===== src/rtl/pool_window_gen_pkg.sv =====
// Shared constants and helpers for the pooling window producer and the max pooling stage.
// Window packing: element (r,c) sits at bit offset (r*pool+c)*data, element (0,0) at the LSBs.
package pool_window_gen_pkg;

    localparam int DEF_DATA_SIZE = 8;
    localparam int DEF_POOL_SIZE = 2;

    function automatic int clog2_min1(input int value);
        int w;
        w = 1;
        for (int i = 1; i < 31; i++) begin
            if ((32'sd1 << i) < value) begin
                w = i + 1;
            end
        end
        return w;
    endfunction

    function automatic int win_offset(input int r, input int c, input int pool, input int data);
        return (r * pool + c) * data;
    endfunction

endpackage


===== src/rtl/pool_window_gen_if.sv =====
// Pixel stream in, packed window stream out; master is the upstream side, slave the window generator.
interface pool_window_gen_if import pool_window_gen_pkg::*; #(
    parameter int DATA_SIZE = DEF_DATA_SIZE,
    parameter int POOL_SIZE = DEF_POOL_SIZE
);
    logic                                       enable;
    logic [DATA_SIZE-1:0]                       pixel_in;
    logic [DATA_SIZE*POOL_SIZE*POOL_SIZE-1:0]   window_out;
    logic                                       window_valid;
    logic                                       frame_done;

    modport master (
        output enable, pixel_in,
        input  window_out, window_valid, frame_done
    );

    modport slave (
        input  enable, pixel_in,
        output window_out, window_valid, frame_done
    );
endinterface


===== src/rtl/pool_window_gen_line_buffer.sv =====
// Line buffer for the upper pool_size-1 rows of a band: synchronous write, combinational read
// of pool_size adjacent columns from every stored row at once.
module pool_line_buffer import pool_window_gen_pkg::*; #(
    parameter int DATA_SIZE = DEF_DATA_SIZE,
    parameter int POOL_SIZE = DEF_POOL_SIZE,
    parameter int IMG_WIDTH = 8,
    parameter int CW        = 3,
    parameter int PW        = 1
) (
    input  logic                                        clk,
    input  logic                                        i_we,
    input  logic [PW-1:0]                               i_wrow,
    input  logic [CW-1:0]                               i_wcol,
    input  logic [DATA_SIZE-1:0]                        i_wdata,
    input  logic [CW-1:0]                               i_rcol,
    output logic [(POOL_SIZE-1)*POOL_SIZE*DATA_SIZE-1:0] o_rdata
);
    localparam int ROWS = POOL_SIZE - 1;

    logic [DATA_SIZE-1:0] r_mem [ROWS][IMG_WIDTH];

    // Store the incoming pixel at (band row, column); contents are never cleared.
    always_ff @(posedge clk) begin
        for (int r = 0; r < ROWS; r++) begin
            for (int c = 0; c < IMG_WIDTH; c++) begin
                if (i_we && (i_wrow == PW'(r)) && (i_wcol == CW'(c))) begin
                    r_mem[r][c] <= i_wdata;
                end
            end
        end
    end

    // One-hot column select per output word; out-of-range columns read as zero.
    always_comb begin
        o_rdata = '0;
        for (int r = 0; r < ROWS; r++) begin
            for (int c = 0; c < POOL_SIZE; c++) begin
                for (int k = 0; k < IMG_WIDTH; k++) begin
                    o_rdata[win_offset(r, c, POOL_SIZE, DATA_SIZE) +: DATA_SIZE] =
                        o_rdata[win_offset(r, c, POOL_SIZE, DATA_SIZE) +: DATA_SIZE] |
                        (((int'(i_rcol) + c) == k) ? r_mem[r][k] : {DATA_SIZE{1'b0}});
                end
            end
        end
    end

endmodule


===== src/rtl/pool_window_gen.sv =====
// Streaming non-overlapping pooling window generator: raster pixels in, packed pool_size^2 windows out.
// Partial trailing columns/rows are counted but never produce a window.
module pool_window_gen import pool_window_gen_pkg::*; #(
    parameter int DATA_SIZE  = DEF_DATA_SIZE,
    parameter int POOL_SIZE  = DEF_POOL_SIZE,
    parameter int IMG_WIDTH  = 8,
    parameter int IMG_HEIGHT = 8
) (
    input  logic              clk,
    input  logic              reset,
    pool_window_gen_if.slave  bus
);
    localparam int CW    = clog2_min1(IMG_WIDTH);
    localparam int RW    = clog2_min1(IMG_HEIGHT);
    localparam int PW    = clog2_min1(POOL_SIZE);
    localparam int ROWS  = POOL_SIZE - 1;
    localparam int WIN_W = DATA_SIZE * POOL_SIZE * POOL_SIZE;

    logic [CW-1:0]                      r_col;
    logic [RW-1:0]                      r_row;
    logic [PW-1:0]                      r_cphase;
    logic [PW-1:0]                      r_rphase;
    logic [DATA_SIZE-1:0]               r_colsr [ROWS];
    logic [WIN_W-1:0]                   r_window;
    logic                               r_valid;
    logic                               r_frame_done;

    logic                               w_accept;
    logic                               w_fill;
    logic                               w_emit;
    logic                               w_col_last;
    logic                               w_row_last;
    logic [CW-1:0]                      w_rbase;
    logic [ROWS*POOL_SIZE*DATA_SIZE-1:0] w_lb_rd;
    logic [WIN_W-1:0]                   w_window;

    assign w_accept   = bus.enable && !reset;
    assign w_col_last = (r_col == CW'(IMG_WIDTH - 1));
    assign w_row_last = (r_row == RW'(IMG_HEIGHT - 1));
    assign w_fill     = (r_rphase != PW'(POOL_SIZE - 1));
    assign w_emit     = w_accept && !w_fill && (r_cphase == PW'(POOL_SIZE - 1));
    assign w_rbase    = r_col - CW'(POOL_SIZE - 1);

    pool_line_buffer #(
        .DATA_SIZE (DATA_SIZE),
        .POOL_SIZE (POOL_SIZE),
        .IMG_WIDTH (IMG_WIDTH),
        .CW        (CW),
        .PW        (PW)
    ) u_line_buffer (
        .clk     (clk),
        .i_we    (w_accept && w_fill),
        .i_wrow  (r_rphase),
        .i_wcol  (r_col),
        .i_wdata (bus.pixel_in),
        .i_rcol  (w_rbase),
        .o_rdata (w_lb_rd)
    );

    // Raster position plus column/row phase within the current pool band.
    always_ff @(posedge clk) begin
        if (reset) begin
            r_col    <= '0;
            r_row    <= '0;
            r_cphase <= '0;
            r_rphase <= '0;
        end else if (bus.enable) begin
            if (w_col_last) begin
                r_col    <= '0;
                r_cphase <= '0;
                if (w_row_last) begin
                    r_row    <= '0;
                    r_rphase <= '0;
                end else begin
                    r_row    <= r_row + RW'(1);
                    r_rphase <= (r_rphase == PW'(POOL_SIZE - 1)) ? '0 : r_rphase + PW'(1);
                end
            end else begin
                r_col    <= r_col + CW'(1);
                r_cphase <= (r_cphase == PW'(POOL_SIZE - 1)) ? '0 : r_cphase + PW'(1);
            end
        end
    end

    // Bottom-row pixels of the band; index 0 is the most recent one.
    always_ff @(posedge clk) begin
        if (w_accept && !w_fill) begin
            r_colsr[0] <= bus.pixel_in;
            for (int k = 1; k < ROWS; k++) begin
                r_colsr[k] <= r_colsr[k-1];
            end
        end
    end

    // Window assembly: stored rows on top, shift register plus live pixel on the bottom row.
    always_comb begin
        w_window = '0;
        for (int r = 0; r < ROWS; r++) begin
            for (int c = 0; c < POOL_SIZE; c++) begin
                w_window[win_offset(r, c, POOL_SIZE, DATA_SIZE) +: DATA_SIZE] =
                    w_lb_rd[win_offset(r, c, POOL_SIZE, DATA_SIZE) +: DATA_SIZE];
            end
        end
        for (int c = 0; c < POOL_SIZE - 1; c++) begin
            w_window[win_offset(ROWS, c, POOL_SIZE, DATA_SIZE) +: DATA_SIZE] = r_colsr[POOL_SIZE-2-c];
        end
        w_window[win_offset(ROWS, ROWS, POOL_SIZE, DATA_SIZE) +: DATA_SIZE] = bus.pixel_in;
    end

    // Registered outputs; window_out holds its last value between windows.
    always_ff @(posedge clk) begin
        if (reset) begin
            r_window     <= '0;
            r_valid      <= 1'b0;
            r_frame_done <= 1'b0;
        end else begin
            r_valid      <= w_emit;
            r_frame_done <= w_accept && w_col_last && w_row_last;
            if (w_emit) begin
                r_window <= w_window;
            end
        end
    end

    assign bus.window_out   = r_window;
    assign bus.window_valid = r_valid;
    assign bus.frame_done   = r_frame_done;

endmodule

===== src/flat_wrapper.sv =====
// flat-port wrapper written by rule: the top's interface ports become plain ports
module pool_window_gen_flat import pool_window_gen_pkg::*;
#(
    parameter int DATA_SIZE  = DEF_DATA_SIZE,
    parameter int POOL_SIZE  = DEF_POOL_SIZE,
    parameter int IMG_WIDTH  = 8,
    parameter int IMG_HEIGHT = 8
)
  (clk, reset, bus_enable, bus_pixel_in, bus_window_out, bus_window_valid, bus_frame_done);
  pool_window_gen_if #(.DATA_SIZE(DATA_SIZE), .POOL_SIZE(POOL_SIZE)) bus_i ();
  input  logic clk;
  input  logic reset;
  input wire logic [$bits(bus_i.enable)-1:0] bus_enable;
  input wire logic [$bits(bus_i.pixel_in)-1:0] bus_pixel_in;
  output wire logic [$bits(bus_i.window_out)-1:0] bus_window_out;
  output wire logic [$bits(bus_i.window_valid)-1:0] bus_window_valid;
  output wire logic [$bits(bus_i.frame_done)-1:0] bus_frame_done;
  assign bus_i.enable = bus_enable;
  assign bus_i.pixel_in = bus_pixel_in;
  assign bus_window_out = bus_i.window_out;
  assign bus_window_valid = bus_i.window_valid;
  assign bus_frame_done = bus_i.frame_done;
  pool_window_gen #(.DATA_SIZE(DATA_SIZE), .POOL_SIZE(POOL_SIZE), .IMG_WIDTH(IMG_WIDTH), .IMG_HEIGHT(IMG_HEIGHT)) u_core (.clk(clk), .reset(reset), .bus(bus_i));
endmodule

===== config.mk =====
export PLATFORM = ihp-sg13g2
export DESIGN_NAME = pool_window_gen_flat
export DESIGN_NICKNAME = d
export VERILOG_FILES = /design/src/rtl/pool_window_gen_pkg.sv /design/src/rtl/pool_window_gen_if.sv /design/src/rtl/pool_window_gen_line_buffer.sv /design/src/rtl/pool_window_gen.sv /design/src/flat_wrapper.sv
export SDC_FILE = /design/constraint.sdc
export NUM_CORES = 1
export LEC_CHECK = 0
export BUFFER_PORTS_ARGS = -buffer_cell sg13g2_buf_4
export CAP_MARGIN = 30
export CELL_PAD_IN_SITES_DETAIL_PLACEMENT = 1
export CELL_PAD_IN_SITES_GLOBAL_PLACEMENT = 2
export CORE_MARGIN = 35
export CORE_UTILIZATION = 44
export CTS_BUF_LIST = sg13g2_buf_4
export DETAILED_ROUTE_END_ITERATION = 12
export PLACE_DENSITY_LB_ADDON = 0.1
export SLEW_MARGIN = 40
export SYNTH_ARGS = -nofsm -noshare
export SYNTH_HDL_FRONTEND = slang
export SYNTH_SLANG_ARGS = --single-unit
export TNS_END_PERCENT = 10

===== constraint.sdc =====
create_clock -name clk -period 1.6 [get_ports clk]
set_clock_uncertainty 0.2 [all_clocks]
set_input_delay 0.16 -clock clk [delete_from_list [all_inputs] [get_ports clk]]
set_output_delay 0.16 -clock clk [all_outputs]
set_load 0.01 [all_outputs]

**Yosys cells after proc, flatten, opt, wreduce, memory -nomap -nowiden**

Memories as Yosys holds them, arrays and structs flattened. A register that Yosys moved wholly into a read port is not among the register bits.
Cells that the tools add are included.

- Register bits after elaboration: 42
- Bits in latches: 0
- RAM bits: 72
- Bits in read-only memories: 0
- Output and inout port bits: 34
- Word-level logic and storage cells: 133
- Memories: 2

- Add/sub/neg operators: 6
- $mul: 0
- Divide/modulo/power cells: 0
- Order comparisons: 0
- Equal/unequal tests: 22
- Shift-type cells: 0
- Muxes and demuxes: 54
- Bitwise logic cells: 15
- Reductions and logical operators: 27

Memory list:

| memory | words | bits a word | read ports | clocked after Yosys merged registers in | write ports | line | text |
|---|---|---|---|---|---|---|---|
| u_core.u_line_buffer.r_mem | 1 | 64 | 1 | 0 | 1 | pool_window_gen_line_buffer.sv:20 | `logic [DATA_SIZE-1:0] r_mem [ROWS][IMG_WIDTH];` |
| u_core.r_colsr | 1 | 8 | 1 | 1 | 1 | pool_window_gen.sv:23 | `logic [DATA_SIZE-1:0] r_colsr [ROWS];` |

Operators with widths:

| cell | number |
|---|---|
| 64-bit 2-to-1 mux | 7 |
| 64-bit OR reduction | 7 |
| 8-bit 2-to-1 mux | 18 |
| 8-bit OR | 14 |
| 32-bit by 4-bit == test with 1-bit output, second input constant | 3 |
| 32-bit by 3-bit == test with 1-bit output, second input constant | 2 |
| 32-bit logical NOT | 2 |
| 32-bit by 2-bit == test with 1-bit output, second input constant | 1 |
| 3-bit == test, second input constant | 9 |
| 1-bit 2-to-1 mux | 22 |
| 1-bit logical AND | 15 |
| 3-bit by 2-bit == test with 1-bit output, second input constant | 4 |
| 3-bit 2-to-1 mux | 3 |
| 7-bit 2-to-1 mux | 1 |
| 3-bit by 1-bit adder with 3-bit output, second input constant | 2 |
| 3-bit by 1-bit == test with 1-bit output, second input constant | 2 |
| 6-bit 2-to-1 mux | 1 |
| 5-bit 2-to-1 mux | 1 |
| 3-bit by 1-bit adder with 4-bit output, second input constant | 1 |
| 4-bit by 3-bit == test with 1-bit output, second input constant | 1 |
| 4-bit 2-to-1 mux | 1 |
| 3-bit logical NOT | 1 |
| 3-bit by 1-bit subtractor with 3-bit output, second input constant | 1 |
| 1-bit adder, second input constant | 2 |
| 3 further kinds | 3 |

**Longest topological paths before layout**

Gate-level depths: netlist (run 1).

- Word-level depth: 15
- Gate-level depth with buffers: 8
- Mapped depth without buffers: 5

**By module**

A second synthesis (run 1) with hierarchy kept.

- Cell total of the unflattened synthesis: 441
- Area, all modules: 10109.3 µm²

Modules (own cells, without submodules):

| module | times used | cells an instance | area each (µm²) | seq. area each (µm²) |
|---|---|---|---|---|
| pool_line_buffer | 1 | 273 | 6135.8 | 3135.3 |
| pool_window_gen | 1 | 168 | 3973.5 | 2449.4 |

**Least setup slack after synthesis (run 1)**

Ideal clock, no wire load.

- Path type: input-to-reg
- Start point: input reset
- End point: memory u_core.u_line_buffer.r_mem[0][24] in the netlist's numbering
- Arrival: 869 ps
- Required time: 1278 ps
- Setup slack: 409 ps
- Cell stages on the path: 7
- Buffers on the path: 3
- Cells stage by stage: buf_8 -> nand2b_2 -> nor3_2 -> buf_8 -> and2_2 -> buf_8 -> mux2_1

- Word-level cells in the longest chain between the ends: 14
- Elaborated cells between the ends (all ways): 38
- Those cells by class: mux: 22; reduce/logical: 16

Ends and longest elaborated chain:

| what | line | text |
|---|---|---|
| start: declaration | flat_wrapper.sv:12 | `input logic reset;` |
| 1-bit logical NOT (*) | pool_window_gen.sv:37 | `assign w_accept = bus.enable && !reset;` |
| 1-bit logical AND (*) | pool_window_gen.sv:37 |  |
| 1-bit logical AND (*) | pool_window_gen.sv:52 | `.i_we (w_accept && w_fill),` |
| 1-bit logical AND (*) | pool_window_gen_line_buffer.sv:26 | `if (i_we && (i_wrow == PW'(r)) && (i_wcol == CW'(c))) begin` |
| 1-bit logical AND | pool_window_gen_line_buffer.sv:26 |  |
| 1-bit 2-to-1 mux | pool_window_gen_line_buffer.sv:26 |  |
| 1-bit 2-to-1 mux (not written as such) | pool_window_gen_line_buffer.sv:27 | `r_mem[r][c] <= i_wdata;` |
| 64-bit OR reduction (no line) | -- |  |
| 4-bit 2-to-1 mux (no line) | -- |  |
| 5-bit 2-to-1 mux (no line) | -- |  |
| 6-bit 2-to-1 mux (no line) | -- |  |
| 7-bit 2-to-1 mux (no line) | -- |  |
| 8-bit 2-to-1 mux (no line) (2 in series) | -- |  |
| end: declaration | pool_window_gen_line_buffer.sv:20 |  |

Every way passes the cells marked *; elsewhere a longest branch is shown, timed or not. The select of a mux whose other input is x is not followed.

**Worst setup path after layout (run 1)**

- Start point: register u_core.r_col[1]
- End point: memory u_core.u_line_buffer.r_mem[0][36] in the netlist's numbering

- Word-level cells in the longest chain between the ends: 11
- Elaborated cells between the ends (all ways): 41
- Those cells by class: eq/ne: 6; mux: 23; reduce/logical: 12

Ends and longest elaborated chain:

| what | line | text |
|---|---|---|
| start: declaration | pool_window_gen.sv:19 | `logic [CW-1:0] r_col;` |
| start signal: assignment | pool_window_gen.sv:79 | `r_col <= r_col + CW'(1);` |
| 3-bit by 2-bit == test with 1-bit output | pool_window_gen_line_buffer.sv:26 |  |
| 1-bit logical AND | pool_window_gen_line_buffer.sv:26 |  |
| 1-bit 2-to-1 mux | pool_window_gen_line_buffer.sv:26 |  |
| 1-bit 2-to-1 mux (not written as such) | pool_window_gen_line_buffer.sv:27 |  |
| 64-bit OR reduction (no line) | -- |  |
| 4-bit 2-to-1 mux (no line) | -- |  |
| 5-bit 2-to-1 mux (no line) | -- |  |
| 6-bit 2-to-1 mux (no line) | -- |  |
| 7-bit 2-to-1 mux (no line) | -- |  |
| 8-bit 2-to-1 mux (no line) (2 in series) | -- |  |

Several ways; a longest one is shown, not always the timed one. The select of a mux whose other input is x is not followed.

==> impl_results.md, run 1 <==
* Crit Path Class: register to register
* Crit start category: register
* Combinational power share at 0.090
* Worst Setup Slack, final at 0.149 ns
* Synthesis-to-layout area growth at 21.0%
* RSZ-0062 raised after global routing: false
* Placed Cells at 676
* Post-synth top area share at 0.531
* Placement Cell Area at 11800 um2
* Psw at 1.26 mW
* Slowest stage delay, CP at 0.25 ns
* Max-cap violations at 0
* Synthesized area per cell at 20.7 um2
* Metal2 wire length at 11800 um
* Port Buf Inserts at 44
* Metal4 WL post-DR at 201 um
* Final core occ at 0.546
* Clock buffer depth at 3
* Seq/Total Area, Yosys at 0.531
* Pwr dens at 550 nW/um2
* Vias in the first global route at 4745
* Status: complete, but fails checks
* Total power at 6.99 mW
* Sum of negative setup slack at 0 ns
* DP HPWL at 16800 um
* Initial Utilization at 0.451
* Share of layout cells above drive strength 1 at 0.157
* Critical path fanouts, max at 6
* Initial antenna violation count at 0
* # rows at 40
* Clock latency on the worst-skew pair at 0.40 ns
* Largest net degree at the start of global routing at 17
* Total length of routed wires at 22000 um
* Global-route wire length before repair at 33900 um
* Internal Dissipation at 5.73 mW
* I/O Pins at 45
* Post-Layout Cell Count at 750
* Worst slew pin tran at 0.344 ns
* Detail Route Metal3 WL at 9980 um
* Num CTS Buffers at 49
* Sequential group share of total power at 0.627
* Netlist cell types at 34
* Highest clock rate at 689 MHz
* Gate Count Post-Synth at 508
* Fin. Hold Viols at 0
* Max Slew Vio Count at 0
* CP Buf/Inv Count at 2
* Core Box Area at 23300 um2
* Worst setup EP type: register
* Area taken by multi-input logic gates at 4040 um2
* TritonCTS clock tree: done
* Crit-path cells: inv_1, nor3_2, nand2_1, buf_1, mux2_1
* # Post-CTS Setup Buffers at 0
* CTS sink cnt at 114
* Slew HR at 0.863
* Most frequent cells in the layout: 114 x dfrbpq_1, 114 x tiehi, 94 x buf_4
* Tapcell Cnt at 0
* RePlAce Congestion at 0.505
* Synth area leader: dfrbpq_1
* Die Span X at 225 um
* Fillers at 1492
* Nets at 749
* Number of synthesized register bits at 114
* Period utilisation layout at 0.907
* Pleak at 668 nW
* Largest cells by area after synthesis: dfrbpq_1 53%, mux2_1 15%, nand2_1 4.4%, a221oi_1 3.6%, buf_8 3.4%
* Switch share at 0.181
* Seq. cell area at 5580 um2
* GRT overflow at 0
* Die Footprint at 50400 um2
* Initial DRC count at 166
* Drt pass-1 iters at 4
* Die Height at 225 um
* Synth Cell Area at 10500 um2
* Post-route cell area at 12700 um2
* Worst Path Required at 1.67 ns
* Slowest cell on crit path: dfrbpq_1
* Minimum clock period at 1.45 ns
* Vias at 4282
* Top delay family on crit path: simple AND/OR/NAND/NOR gates
* Setup violations, final at 0
* CTS H-Tree Depth at 5
* Avg Vias per Cell at 5.71
* Clock Tree Root: buf_4
* Clock power share at 0.283
* Overall routing resource usage at 0.0587
* Worst path arrival time at 1.52 ns
* CTS clock-pin slew for the worst setup and hold paths at 0.04 ns
* DR WL/cell at 29.4 um
* Worst Hold Slack at 0.0849 ns
* Peak VDD IR at 0.00476 V
* Pre-CTS setup slack at 0.154 ns
* Ant diodes at 0
* Synth Warn # at 2
* Max-fanout violation count at 1
* Violated checks: max-fanout violations
* DRC at 0
* Final ANT Viol Nets at 0
* HP Class: register to register
## registers in the layout (all words and copies together) (netlist names)
register                    flops
u_core.u_line_buffer.r_mem     64
u_core.r_col                    3
u_core.bus.window_out          32
u_core.bus.window_valid         1
u_core.r_rphase                 1
u_core.r_row                    3
u_core.r_cphase                 1
u_core.r_colsr                  8
u_core.bus.frame_done           1
## tightest hold or removal path, stage by stage (launching register included)
cell and delay (ns):
dfrbpq_1 0.18, nand2_1 0.04, nand2_1 0.04
## layer usage
metal / global-route usage / vias up / share of wire
Metal2: 0.141 / 2004 / 0.54
Metal4: 0.000169 / 0 / 0.0091
Metal1: - / 2238 / -
Metal3: 0.0980 / 40 / 0.45
Metal5: 0 / - / 0
## logic make-up after synthesis
kind of cell           share of synthesized area
multiplexers                               0.183
buffers and inverters                     0.0834
AND/OR/NAND/NOR                            0.108
other                                   0.000691
XOR/XNOR                                 0.00967
AO/OA/AOI/OAI                             0.0846
flip-flops                                 0.531
## layout make-up
type	count	share of cell area
tie	114	0.0651
timing repair buffer	119	0.104
inverter	26	0.0117
sequential	114	0.439
clock buffer	49	0.0559
multi-input combinational	314	0.318
clock inverter	14	0.00599
## repair_timing
action,4_1_cts,5_1_grt
hold buffers,11,0
endpoints found under the hold margin,91,0
resized for setup,0,0
## power by group through the flow
stage | sequential (mW) | clock [mW] | combinational (mW)
floorplan | 4.36 | 0 | 0.513
global placement | 4.42 | 0 | 0.585
detailed placement | 4.43 | 0 | 0.600
CTS | 4.39 | 2.00 | 0.626
global route | 4.41 | 2.17 | 0.690
finish | 4.39 | 1.98 | 0.626
## synth_stat cells
library cell	number
a221oi_1	26
or2_1	1
nor2_1	15
nand3b_1	8
nor3_2	2
and3_2	1
buf_4	11
inv_2	1
nand3_1	13
o21ai_1	13
buf_1	17
mux2_1	89
tiehi	1
a21oi_1	22
nand2b_2	1
nand2_1	64
nand2b_1	9
and2_1	4
xnor2_1	5
a22oi_1	12
inv_4	1
nand4_1	2
a21o_1	5
nor3_1	3
dfrbpq_1	114
and2_2	2
buf_2	10
buf_8	15
xor2_1	2
mux4_1	8
nor2b_1	3
and4_1	1
nor2b_2	3
inv_1	24
## final timing paths
path	depth (start not counted)	slack [ns]	end	from
hold reg to reg	2	0.08	u_core.u_line_buffer.r_mem[0][57]	u_core.u_line_buffer.r_mem[0][57]
hold / removal	2	0.08	u_core.u_line_buffer.r_mem[0][57]	u_core.u_line_buffer.r_mem[0][57]
setup reg to reg	5	0.15	u_core.u_line_buffer.r_mem[0][36]	u_core.r_col[1]
setup / recovery	5	0.15	u_core.u_line_buffer.r_mem[0][36]	u_core.r_col[1]
Note: power is estimated with default switching activity, not from simulation.
==> run 2, diff against run 1 <==
ABC_AREA = 1   (was not set)
CORE_UTILIZATION = 40   (was 44)
==> run 2 against run 1 <==
The flow still finishes with violations (max-fanout violations); flip-flop and latch count unchanged; synthesized cell count increased by 30%; critical path depth increased by 2; largest cell class unchanged.
==> impl_results.md, run 2 <==
* Die Footprint at 53000 um2 (+5.0%)
* Die Height at 230 um (+2.5%)
* Internal Dissipation at 5.43 mW (-5.2%)
* Metal4 WL post-DR at 862 um (+330%)
* Port Buf Inserts at 44 (unchanged)
* Post-route cell area at 12800 um2 (+0.93%)
* Initial antenna violation count at 0 (unchanged)
* Worst R2R Start: u_core.r_col[1]
* Hold Path End: u_core.bus.window_out[19]
* Placement Cell Area at 11800 um2 (+0.51%)
* Placed Cells at 853 (+26%)
* Synthesis-to-layout area growth at 25.1%
* Avg Vias per Cell at 5.60 (-1.8%)
* Sum of negative setup slack at 0 ns (unchanged)
* DP HPWL at 20700 um (+23%)
* Worst slew pin tran at 0.371 ns (+0.0263 ns)
* Setup violations, final at 0 (unchanged)
* Fin. Hold Viols at 0 (unchanged)
* Drt pass-1 iters at 4 (unchanged)
* Switch share at 0.185 (+0.00465)
* Largest net degree at the start of global routing at 17 (unchanged)
* CTS clock-pin slew for the worst setup and hold paths at 0.04 ns (about the same)
* Total power at 6.67 mW (-4.7%)
* Die Span X at 230 um (+2.5%)
* Pleak at 717 nW (+7.5%)
* Crit Path Class: register to register
* Synth Cell Area at 10300 um2 (-2.4%)
* Combinational power share at 0.066 (-0.024)
* Worst path arrival time at 1.57 ns (+0.05 ns)
* CP Buf/Inv Count at 3 (+1)
* Gate Count Post-Synth at 661 (+30%)
* Commonest non-fill, non-tap cell in the layout: o21ai_1
* Seq. cell area at 5590 um2 (about the same)
* Max reg flops at 64 (unchanged)
* Fillers at 1753 (+17%)
* Slew HR at 0.852 (-0.0105)
* HP Class: register to register
* Pwr dens at 519 nW/um2 (-5.5%)
* Overall routing resource usage at 0.0675 (+0.00884)
* Core Box Area at 24800 um2 (+6.3%)
* Reg2reg end: u_core.u_line_buffer.r_mem[0][50]
* Max-cap violations at 0 (unchanged)
* Worst setup EP type: register
* Vias at 5212 (+22%)
* Final ANT Viol Nets at 0 (unchanged)
* Post-synth top cells: 138 x o21ai_1, 114 x dfrbpq_1, 111 x nand2_1, 68 x inv_1, 58 x nor2_1
* Final core occ at 0.518 (-0.0277)
* Ant diodes at 0 (unchanged)
* CTS sink cnt at 114 (unchanged)
* Clock buffer depth at 3 (unchanged)
* CTS H-Tree Depth at 5 (unchanged)
* Slowest stage delay, CP at 0.24 ns (about the same)
* Initial Utilization at 0.414 (-0.0370)
* Critical path fanouts, max at 8 (+2)
* Max Slew Vio Count at 0 (unchanged)
* Post-synth top area share at 0.544 (+0.0130)
* Max-fanout violation count at 1 (unchanged)
* Clock power share at 0.298 (+0.015)
* Most frequent cells in the layout: 138 x o21ai_1, 114 x tiehi, 113 x dfrbpq_1
* Top delay family on crit path: simple AND/OR/NAND/NOR gates
* DRC at 0 (unchanged)
* # rows at 41 (+2.5%)
* Synth area leader: dfrbpq_1
* Synth Warn # at 2 (unchanged)
* Worst Path Required at 1.66 ns (about the same)
* Psw at 1.24 mW (-2.2%)
* R2R depth at 7 (+2)
* Clock latency on the worst-skew pair at 0.40 ns (about the same)
* Most used cell along the critical path: nand2_2
* R2r setup slk at 0.08 ns (-0.07 ns)
* Global-route wire length before repair at 39400 um (+16%)
* Share of layout cells above drive strength 1 at 0.153 (-0.00465)
* Highest clock rate at 658 MHz (-4.4%)
* Period utilisation layout at 0.949 (+0.0421)
* Vias in the first global route at 5490 (+16%)
* Tapcell Cnt at 0 (unchanged)
* Peak VDD IR at 0.00789 V (+66%)
* Nets at 929 (+24%)
* Most flops, register: u_core.u_line_buffer.r_mem
* Hold depth at 2 (unchanged)
* RSZ-0062 raised after global routing: false
* Total length of routed wires at 26700 um (+21%)
* Netlist cell types at 25 (-26%)
* GRT overflow at 0 (unchanged)
* Metal2 wire length at 14000 um (+18%)
* Sequential group share of total power at 0.636 (+0.009)
* I/O Pins at 45 (unchanged)
* DR WL/cell at 28.7 um (-2.2%)
* TritonCTS clock tree: done
* Clock Tree Root: buf_4
* RePlAce Congestion at 0.506 (about the same)
* Hold path start: u_core.bus.window_out[19]
* Slowest cell on crit path: nor2_2
* Area taken by multi-input logic gates at 3760 um2 (-6.9%)
* Status: complete, but fails checks
* Largest cells by area after synthesis: dfrbpq_1 54%, o21ai_1 12%, nand2_1 7.9%, nor2_1 4.1%, inv_1 3.6%
* Post-Layout Cell Count at 930 (+24%)
* Num CTS Buffers at 49 (unchanged)
* Synthesized area per cell at 15.5 um2 (-25%)
* Number of synthesized register bits at 114 (unchanged)
* Detail Route Metal3 WL at 11800 um (+18%)
* Post-synth top flop: dfrbpq_1
* Count leader, synth: o21ai_1
* Crit start category: register
* Minimum clock period at 1.52 ns (+0.0674 ns)
* Seq/Total Area, Yosys at 0.544 (+0.0130)
* Violated checks: max-fanout violations
* Initial DRC count at 274 (+65%)
* Crit-path cells: buf_8, inv_16, nand2_2, nor2_2, nand2_2, buf_2, o21ai_1
run 2: per-layer routing:
metal | track usage | share of wire | up-vias
Metal5 | 0 | 0.0016 | -
Metal2 | 0.165 | 0.52 | 2416
Metal4 | 0.000741 | 0.032 | 4
Metal3 | 0.110 | 0.44 | 123
Metal1 | - | - | 2669
run 2: cell families after synthesis:
group / count (synthesis) / share of synthesized area
AND/OR/NAND/NOR: 266 / 0.210
multiplexers: 1 / 0.00177
buffers and inverters: 107 / 0.0897
XOR/XNOR: 1 / 0.00141
AO/OA/AOI/OAI: 171 / 0.152
flip-flops: 114 / 0.544
other: 1 / 0.000707
run 2: power groups by stage:
stage | logic [mW] | registers (mW) | clock network (mW)
after floorplan | 0.287 | 4.24 | 0
after global placement | 0.403 | 4.28 | 0
after detailed placement | 0.418 | 4.28 | 0
after CTS | 0.438 | 4.24 | 2.01
after global routing | 0.496 | 4.25 | 2.18
final | 0.441 | 4.24 | 1.99
run 2: cell type report:
type,count,share of cell area
repair buffers,127,0.112
flip-flops and latches,114,0.435
clock buffers,49,0.0554
inverters,73,0.0344
tie cells,114,0.0645
clock inverters,14,0.00594
multi-input cells,439,0.293
run 2: worst max path at each step:
stage | startpoint | endpoint | slack, ns | cells past startpoint
after floorplan | u_core.r_col[1] | u_core.bus.window_out[8] | 0.40 | 9
after global placement | u_core.r_col[2] | u_core.bus.window_out[4] | -0.02 | 8
after detailed placement | u_core.r_col[2] | u_core.bus.window_out[4] | -0.04 | 8
after CTS | u_core.r_col[2] | u_core.bus.window_out[6] | 0.01 | 9
after global routing | u_core.r_col[1] | u_core.u_line_buffer.r_mem[0][49] | 0.007 | 8
final | u_core.r_col[1] | u_core.u_line_buffer.r_mem[0][50] | 0.08 | 7
run 2: worst register-to-register path, stage by stage, from the launching register on:
cell and delay [ns]:
dfrbpq_1 0.20, buf_8 0.10, inv_16 0.03, nand2_2 0.11, nor2_2 0.25, nand2_2 0.24, buf_2 0.16, o21ai_1 0.10
run 2: what timing repair did:
action | in CTS | in global routing
resized for setup | 1 | 4
setup endpoints to repair | 7 | 13
hold endpoints to repair | 35 | 0
pin swaps | 0 | 1
cloned | 0 | 0
setup buffers | 2 | 2
hold buffers | 10 | 0
run 2: stage by stage:
stage,worst slack [ns],hold WS (ns)
2_1_floorplan,0.396,0.0630
3_3_place_gp,-0.0225,0.0798
3_5_place_dp,-0.0392,0.0817
4_1_cts,0.0142,0.0935
5_1_grt,0.00693,0.0861
6_report,0.0812,0.0901
